==> config.mk <==
export PLATFORM = ihp-sg13g2
export DESIGN_NAME = bot_fet_gate_sequencer_flat
export DESIGN_NICKNAME = d
export VERILOG_FILES = /design/src/rtl/bot_fet_gate_sequencer_if.sv /design/src/rtl/bot_fet_gate_sequencer.sv /design/src/flat_wrapper.sv
export SDC_FILE = /design/constraint.sdc
export NUM_CORES = 1
export LEC_CHECK = 0
export BUFFER_PORTS_ARGS = -buffer_cell sg13g2_buf_2
export CORE_MARGIN = 22
export CORE_UTILIZATION = 55
export DETAILED_ROUTE_END_ITERATION = 8
export GPL_TIMING_DRIVEN = 0
export PLACE_DENSITY = 0.81
export REMOVE_ABC_BUFFERS = 1
export SYNTH_ARGS = -nofsm -noshare
export SYNTH_HDL_FRONTEND = slang
export SYNTH_SLANG_ARGS = --single-unit
==> constraint.sdc <==
create_clock -name CLK -period 2.9 [get_ports CLK]
set_input_delay 0 -clock CLK [delete_from_list [all_inputs] [get_ports CLK]]
set_output_delay 0 -clock CLK [all_outputs]
set_load 0.03 [all_outputs]
==> src/rtl/bot_fet_gate_sequencer_if.sv <==
// Signal bundle between the PWM modulator side and the low-side gate sequencer.
// The master drives requests, comparators and configuration; the slave returns gate command and status.
interface bot_fet_gate_sequencer_if #(
    parameter int DT_W  = 6,
    parameter int BLK_W = 6,
    parameter int OCN_W = 4
);
    logic             EN;
    logic             PWM_LO;
    logic             HS_OFF;
    logic             OC_CMP;
    logic             ZC_CMP;
    logic [DT_W-1:0]  CFG_DT;
    logic [BLK_W-1:0] CFG_BLANK;
    logic [OCN_W-1:0] CFG_OC_MAX;
    logic             CFG_DEMU;
    logic             GATE_ON;
    logic             LS_OFF;
    logic             OC_TRIP;
    logic             FAULT;
    logic [OCN_W-1:0] OC_CNT;
    logic [2:0]       STATE;

    modport master (
        output EN, PWM_LO, HS_OFF, OC_CMP, ZC_CMP,
        output CFG_DT, CFG_BLANK, CFG_OC_MAX, CFG_DEMU,
        input  GATE_ON, LS_OFF, OC_TRIP, FAULT, OC_CNT, STATE
    );

    modport slave (
        input  EN, PWM_LO, HS_OFF, OC_CMP, ZC_CMP,
        input  CFG_DT, CFG_BLANK, CFG_OC_MAX, CFG_DEMU,
        output GATE_ON, LS_OFF, OC_TRIP, FAULT, OC_CNT, STATE
    );
endinterface

==> src/rtl/bot_fet_gate_sequencer.sv <==
// Low-side NMOS gate sequencer: dead time, leading-edge blanking, cycle-by-cycle
// over-current turn-off, diode-emulation turn-off and latched fault on repeated trips.
module bot_fet_gate_sequencer #(
    parameter int DT_W  = 6,
    parameter int BLK_W = 6,
    parameter int OCN_W = 4
) (
    input logic                    CLK,
    input logic                    RST,
    bot_fet_gate_sequencer_if.slave bus
);
    localparam int CNT_W = (DT_W > BLK_W) ? DT_W : BLK_W;

    typedef enum logic [2:0] {
        IDLE  = 3'd0,
        DEAD  = 3'd1,
        BLANK = 3'd2,
        ON    = 3'd3,
        LOCK  = 3'd4,
        FLT   = 3'd5
    } state_e;

    state_e           state_q, state_d;
    logic [CNT_W-1:0] cnt_q, cnt_d;
    logic [OCN_W-1:0] oc_cnt_q, oc_cnt_d;
    logic [OCN_W-1:0] oc_cnt_inc;
    logic             oc_trip_q, oc_trip_d;
    logic             gate_q;
    logic             fault_q;

    assign oc_cnt_inc = (oc_cnt_q == '1) ? oc_cnt_q : oc_cnt_q + 1'b1;

    always_comb begin
        // NOTE: every next-state variable gets a default first so no path leaves one unassigned (no latch).
        state_d   = state_q;
        cnt_d     = cnt_q;
        oc_cnt_d  = oc_cnt_q;
        oc_trip_d = 1'b0;
        unique case (state_q)
            IDLE: begin
                if (bus.EN && bus.PWM_LO && bus.HS_OFF) begin
                    state_d = DEAD;
                    cnt_d   = CNT_W'(bus.CFG_DT);
                end
            end
            DEAD: begin
                if (!bus.EN || !bus.PWM_LO || !bus.HS_OFF) begin
                    state_d = IDLE;
                end else if (cnt_q == '0) begin
                    state_d = BLANK;
                    cnt_d   = CNT_W'(bus.CFG_BLANK);
                end else begin
                    cnt_d = cnt_q - 1'b1;
                end
            end
            BLANK: begin
                // Comparators are blind here; only the interlock and request matter.
                if (!bus.HS_OFF) begin
                    state_d = FLT;
                end else if (!bus.EN || !bus.PWM_LO) begin
                    state_d = IDLE;
                end else if (cnt_q == '0) begin
                    state_d = ON;
                end else begin
                    cnt_d = cnt_q - 1'b1;
                end
            end
            ON: begin
                if (!bus.EN) begin
                    state_d = IDLE;
                end else if (!bus.HS_OFF) begin
                    state_d = FLT;
                end else if (bus.OC_CMP) begin
                    oc_trip_d = 1'b1;
                    oc_cnt_d  = oc_cnt_inc;
                    if (bus.CFG_OC_MAX != '0 && oc_cnt_inc >= bus.CFG_OC_MAX) state_d = FLT;
                    else                                                      state_d = LOCK;
                end else if (bus.ZC_CMP && bus.CFG_DEMU) begin
                    state_d = LOCK;
                end else if (!bus.PWM_LO) begin
                    // A period that ends cleanly breaks the consecutive-trip run.
                    state_d  = IDLE;
                    oc_cnt_d = '0;
                end
            end
            LOCK: begin
                if (!bus.PWM_LO || !bus.EN) state_d = IDLE;
            end
            FLT: begin
                if (!bus.EN) begin
                    state_d  = IDLE;
                    oc_cnt_d = '0;
                end
            end
            default: state_d = IDLE;
        endcase
    end

    always_ff @(posedge CLK) begin
        // NOTE: sequential state uses non-blocking assignments so all flops update from pre-edge values.
        if (RST) begin
            state_q   <= IDLE;
            cnt_q     <= '0;
            oc_cnt_q  <= '0;
            oc_trip_q <= 1'b0;
            gate_q    <= 1'b0;
            fault_q   <= 1'b0;
        end else begin
            state_q   <= state_d;
            cnt_q     <= cnt_d;
            oc_cnt_q  <= oc_cnt_d;
            oc_trip_q <= oc_trip_d;
            gate_q    <= (state_d == BLANK) || (state_d == ON);
            fault_q   <= (state_d == FLT);
        end
    end

    assign bus.GATE_ON = gate_q;
    assign bus.LS_OFF  = ~gate_q;
    assign bus.OC_TRIP = oc_trip_q;
    assign bus.FAULT   = fault_q;
    assign bus.OC_CNT  = oc_cnt_q;
    assign bus.STATE   = state_q;
endmodule

==> src/flat_wrapper.sv <==
// flat-port wrapper written by rule: the top's interface ports become plain ports
module bot_fet_gate_sequencer_flat 
#(
    parameter int DT_W  = 6,
    parameter int BLK_W = 6,
    parameter int OCN_W = 4
)
  (CLK, RST, bus_EN, bus_PWM_LO, bus_HS_OFF, bus_OC_CMP, bus_ZC_CMP, bus_CFG_DT, bus_CFG_BLANK, bus_CFG_OC_MAX, bus_CFG_DEMU, bus_GATE_ON, bus_LS_OFF, bus_OC_TRIP, bus_FAULT, bus_OC_CNT, bus_STATE);
  bot_fet_gate_sequencer_if #(.DT_W(DT_W), .BLK_W(BLK_W), .OCN_W(OCN_W)) bus_i ();
  input logic CLK;
  input logic RST;
  input wire logic [$bits(bus_i.EN)-1:0] bus_EN;
  input wire logic [$bits(bus_i.PWM_LO)-1:0] bus_PWM_LO;
  input wire logic [$bits(bus_i.HS_OFF)-1:0] bus_HS_OFF;
  input wire logic [$bits(bus_i.OC_CMP)-1:0] bus_OC_CMP;
  input wire logic [$bits(bus_i.ZC_CMP)-1:0] bus_ZC_CMP;
  input wire logic [$bits(bus_i.CFG_DT)-1:0] bus_CFG_DT;
  input wire logic [$bits(bus_i.CFG_BLANK)-1:0] bus_CFG_BLANK;
  input wire logic [$bits(bus_i.CFG_OC_MAX)-1:0] bus_CFG_OC_MAX;
  input wire logic [$bits(bus_i.CFG_DEMU)-1:0] bus_CFG_DEMU;
  output wire logic [$bits(bus_i.GATE_ON)-1:0] bus_GATE_ON;
  output wire logic [$bits(bus_i.LS_OFF)-1:0] bus_LS_OFF;
  output wire logic [$bits(bus_i.OC_TRIP)-1:0] bus_OC_TRIP;
  output wire logic [$bits(bus_i.FAULT)-1:0] bus_FAULT;
  output wire logic [$bits(bus_i.OC_CNT)-1:0] bus_OC_CNT;
  output wire logic [$bits(bus_i.STATE)-1:0] bus_STATE;
  assign bus_i.EN = bus_EN;
  assign bus_i.PWM_LO = bus_PWM_LO;
  assign bus_i.HS_OFF = bus_HS_OFF;
  assign bus_i.OC_CMP = bus_OC_CMP;
  assign bus_i.ZC_CMP = bus_ZC_CMP;
  assign bus_i.CFG_DT = bus_CFG_DT;
  assign bus_i.CFG_BLANK = bus_CFG_BLANK;
  assign bus_i.CFG_OC_MAX = bus_CFG_OC_MAX;
  assign bus_i.CFG_DEMU = bus_CFG_DEMU;
  assign bus_GATE_ON = bus_i.GATE_ON;
  assign bus_LS_OFF = bus_i.LS_OFF;
  assign bus_OC_TRIP = bus_i.OC_TRIP;
  assign bus_FAULT = bus_i.FAULT;
  assign bus_OC_CNT = bus_i.OC_CNT;
  assign bus_STATE = bus_i.STATE;
  bot_fet_gate_sequencer #(.DT_W(DT_W), .BLK_W(BLK_W), .OCN_W(OCN_W)) u_core (.CLK(CLK), .RST(RST), .bus(bus_i));
endmodule
=== Word level (Yosys, flattened, before mapping) ===
Cells that the tools add are included.

* $add $sub $neg: 2
* $lt $le $gt $ge: 1
* Eq/ne operators: 19
* Muxes and demuxes: 31
* Bitwise operators: 4
* Reduce and logical (&&, ||, !) cells: 18

{| class="wikitable"
|+ Operator list
! operator !! count
|-
| 3-bit 2-to-1 mux || 13
|-
| 6-bit 2-to-1 mux || 6
|-
| 4-bit 2-to-1 mux || 7
|-
| 3-bit one-hot mux with 6 select lines || 1
|-
| 6-bit one-hot mux with 3 select lines || 1
|-
| 2-bit != test, second input constant || 7
|-
| 3-bit by 2-bit == test with 1-bit output, second input constant || 4
|-
| 6-bit AND reduction || 2
|-
| 3-bit == test, second input constant || 3
|-
| 4-bit one-hot mux with 2 select lines || 1
|-
| 6-bit zero test || 1
|-
| 3-bit != test, second input constant || 2
|-
| 6-bit by 1-bit subtractor with 6-bit output, second input constant || 1
|-
| 4-bit by 1-bit adder with 4-bit output, second input constant || 1
|-
| 4-bit == test, second input constant || 1
|-
| 4-bit greater-or-equal comparator || 1
|-
| 1-bit logical AND || 4
|-
| 1-bit inverter || 4
|-
| 4-bit nonzero test || 1
|-
| 4-bit OR reduction || 1
|-
| 3-bit by 1-bit == test with 1-bit output, second input constant || 1
|-
| 1-bit zero test || 3
|-
| 3-bit zero test || 1
|-
| 1-bit logical OR || 3
|-
| 4 further kinds || 5
|}

* Register bits: 16
* Bits of input ports: 24
* Output and inout bits: 11

=== Depth between registers and ports, before layout ===
* Depth in word-level cells: 11
* Gate-level depth with buffers: 7
* Mapped depth without buffers: 5

=== Worst setup path before layout ===
No wires, ideal clock.

* Path type: register to register
* From: register u_core.state_q[1], in the netlist u_core.bus.STATE[1]
* To: register u_core.oc_cnt_q[3], in the netlist u_core.bus.OC_CNT[3]
* Arrival: 995 ps
* Data required time: 2762 ps
* Path slack: 1766 ps
* Stages on the path, launching flop included: 6
* Path buffers: 0
* Period minus slack after synthesis: 1134 ps
* Path through: dfrbpq_1 -> nor2b_1 -> nand3_1 -> o21ai_1 -> nand4_1 -> a221oi_1

* Longest elaborated chain between the ends: 3
* Elaborated cells between the ends (all ways): 10

{| class="wikitable"
|+ RTL lines
! item !! line !! source
|-
| start, declared || bot_fet_gate_sequencer.sv:23 || <nowiki>state_e state_q, state_d;</nowiki>
|-
| start signal, assigned || bot_fet_gate_sequencer.sv:109 || <nowiki>state_q <= state_d;</nowiki>
|-
| 3-bit by 2-bit == test with 1-bit output or 3-bit == test (tied branches) || bot_fet_gate_sequencer.sv:39 || <nowiki>unique case (state_q)</nowiki>
|-
| 3-bit != test (no source line), or another cell as far along || -- ||
|-
| 6-bit AND reduction (no source line) || -- ||
|-
| end signal, assigned || bot_fet_gate_sequencer.sv:111 || <nowiki>oc_cnt_q <= oc_cnt_d;</nowiki>
|-
| end, declared || bot_fet_gate_sequencer.sv:25 || <nowiki>logic [OCN_W-1:0] oc_cnt_q, oc_cnt_d;</nowiki>
|}

Parallel ways exist; a longest one is shown, timed or not.
A chain may end at the register's enable or synchronous reset.

=== Final worst setup path ===
* From: register u_core.state_q[0], in the netlist u_core.bus.STATE[0]
* To: register u_core.cnt_q[2]

* Longest elaborated chain between the ends: 3
* Elaborated cells between the ends (all ways): 11

{| class="wikitable"
|+ RTL lines
! item !! line !! source
|-
| 3-bit by 2-bit == test with 1-bit output, or another cell as far along || bot_fet_gate_sequencer.sv:39 ||
|-
| 2-bit != test (no source line), or another cell as far along || -- ||
|-
| 6-bit AND reduction (no source line) || -- ||
|-
| end signal, assigned || bot_fet_gate_sequencer.sv:110 || <nowiki>cnt_q <= cnt_d;</nowiki>
|-
| end, declared || bot_fet_gate_sequencer.sv:24 || <nowiki>logic [CNT_W-1:0] cnt_q, cnt_d;</nowiki>
|}

Parallel ways exist; a longest one is shown, timed or not.

==> results.ini <==
[min_path]
hold_path.class = in -> reg

[routing]
dr_wl_metal3_um = 2400
drt_iter0_drc = 124
vias = 1613
firstDrtPassIters = 4
wl_per_cell_um = 24.8
wl_metal2_um = 3240
routed_wl_um = 6030
metal4_length_um = 390
drtAntennaViolNets = 0
vias_per_cell = 6.64
drc = 0

[synth]
synth_area_um2 = 2400
syn_inst = 189
synth_area_leaders = dfrbpq_1, o21ai_1, a221oi_1, nor2b_1, a21oi_1
netlist.area_leader.share = 0.306
syn_area_per_cell_um2 = 12.7
synth_area_leader_cell = dfrbpq_1
ys_seq_elements = 15
synth_cell_types = 27
yosysWarnings = 1
synth-seq-area-share = 0.306

[worst_setup_path]
cp_top_family = buffers and inverters
required_ns = 2.95
cp_num_buf_inv = 3
cp_data_arrival_time_ns = 1.60
crit_path_frequent_cell = buf_1
max_stage_delay_ns = 0.21
crit_path_cell_trace = buf_1, buf_1, buf_1, nor2b_1, and3_1, a221oi_1, o21ai_1, nor2b_1
crit_path_end_kind = register
critPathSlowestCell = buf_1
critPathKind = reg -> reg
cp_max_fo = 8
cp-start-kind = register

[pwr]
total_power_mw = 0.437
combPwrFrac = 0.151
clockPowerShare = 0.194
powerDensity_nw_per_um2 = 153
ir_drop_mv = 1.63
power.switching_mw = 0.0907
leakagePower_nw = 97.8
p_sw_frac = 0.208
power.internal_mw = 0.346
pwr-share-seq = 0.655

[timing]
report.final.hold_viol_count = 0
setup_tns_ns = 0
max_clock_freq_ghz = 0.646
post-route-min-period_ns = 1.55
setup_viol = 0
rsz0062_at_grt = false
slew_headroom = 0.861
finClkSkew_ns = 0.0131
final_max_slew_viol_count = 0
timing.final.crit_share = 0.534
worst_pin_slew_ns = 0.349
fanout_violations = 0

[global_route]
grt_max_degree = 9
grt_pass1_wl_um = 9180
grt_pass1_vias = 1460
grt_overflow_total = 0
antenna_found_initial = 0
track_usage = 0.0684

[placed_design]
dp_hpwl_um = 4870
placed_cells = 236
numPortBuffers = 34
gp_congestion = 0.556

[clocking]
cts_setup_buffers = 0
clock_latency_ns = 0.19
clk_pin_slew_ns = 0.05
tritoncts = done
cts_buffer_depth = 2
htreeDepth = 2
cts_resized = 0
root_buffer = buf_2
numClockSinks = 15
cts_buffers = 5

[layout]
fin_nets = 268
antenna_cells = 0
final_cells = 243
final_cell_mix = buf_2, o21ai_1, nor2_1, dfrbpq_1, tiehi
mostFrequentLayoutCell = buf_2
areaGrowthSynthToFinish_pct = 18.7
drive_gt1_frac = 0.165

[floorplan]
core_um2 = 4230
row_count = 17
die-area_um2 = 12100
die_w_um = 110
taps = 0
start_util = 0.568
die_h_um = 110
io_pins = 35

[job]
maxCapViolations = 0

[run_status]
outcome = completed

sequential cells by signal (all words and copies together), names as in the netlist:
signal              count
u_core.cnt_q            6
u_core.bus.STATE        3
u_core.bus.OC_TRIP      1
u_core.bus.OC_CNT       4
u_core.bus.FAULT        1
tightest hold or removal path, cell delays in order:
cell and delay, ns:
buf_2 0.08, nand3_1 0.04, nor3_1 0.04
per-layer routing:
metal / vias to the layer above / GRT usage / share of wire
Metal5: - / 0 / 0
Metal1: 794 / - / -
Metal2: 728 / 0.191 / 0.54
Metal4: 0 / 0.00516 / 0.065
Metal3: 91 / 0.0915 / 0.40
kinds of logic (layout without fill, tap and decap cells):
family / after synthesis / in the layout / synth area share
AOI/OAI and AO/OA: 56 / 56 / 0.253
xor gates and xnor gates: 2 / 2 / 0.0121
buffers and inverters: 24 / 64 / 0.0734
DFF: 15 / 15 / 0.306
other: 1 / 15 / 0.00303
and+or+nand+nor: 91 / 91 / 0.352
cell type report:
class	count	area, um^2
Sequential cell	15	735
Clock inverter	1	5.44
Inverter	11	59.9
Multi-Input combinational cell	149	1480
Timing Repair Buffer	47	412
Clock buffer	5	45.4
Fill cell	228	1380
Tie cell	15	109
through the flow:
step            util  hold WS, ns  instance area [um^2]  worst slack, ns
6_report       0.674      0.00796                  2850             1.35
5_1_grt        0.674      0.00108                  2850             1.23
4_1_cts        0.674      0.00194                  2850             1.38
3_5_place_dp   0.658        0.192                  2780             1.41
3_3_place_gp   0.637        0.192                  2690             1.43
2_1_floorplan      -       0.0558                  2380             1.46
synth_stat cells:
master / count
xnor2_1: 2
nor2_1: 16
or2_1: 3
a21oi_1: 13
or4_1: 4
a22oi_1: 4
nor2b_1: 14
buf_1: 4
dfrbpq_1: 15
or3_1: 1
a221oi_1: 12
and3_1: 1
nand2b_1: 4
tiehi: 1
and2_1: 6
nand2_1: 9
buf_2: 8
buf_4: 1
nor3_1: 7
o21ai_1: 20
a21o_1: 6
a21oi_2: 1
nor4_1: 5
nand3b_1: 3
nand4_1: 8
nand3_1: 10
inv_1: 11
worst paths after layout:
kind | start | endpoint | slack (ns) | cells after the start
worst min-delay path | bus_PWM_LO | u_core.bus.STATE[1]$_SDFF_PP0_ | 0.008 | 3
worst max register to register | u_core.bus.STATE[0]$_SDFF_PP0_ | u_core.cnt_q[2]$_SDFFE_PP0P_ | 1.35 | 8
worst min register to register | u_core.bus.STATE[1]$_SDFF_PP0_ | u_core.bus.STATE[1]$_SDFF_PP0_ | 0.34 | 2
worst max-delay path | u_core.bus.STATE[0]$_SDFF_PP0_ | u_core.cnt_q[2]$_SDFFE_PP0P_ | 1.35 | 8
power by group through the flow:
stage               combinational [mW]  clock, mW  sequential, mW
global placement                0.0581          0           0.292
finish                          0.0661     0.0846           0.286
CTS                             0.0645     0.0861           0.286
global route                    0.0712     0.0952           0.286
floorplan                       0.0368          0           0.291
detailed placement              0.0634          0           0.290
repair_timing:
action / in CTS / in global routing
endpoints found under the setup margin: 0 / 0
hold endpoints to repair: 2 / 0
hold buffers: 1 / 0
No activity file was read; power rests on OpenSTA's default activity.
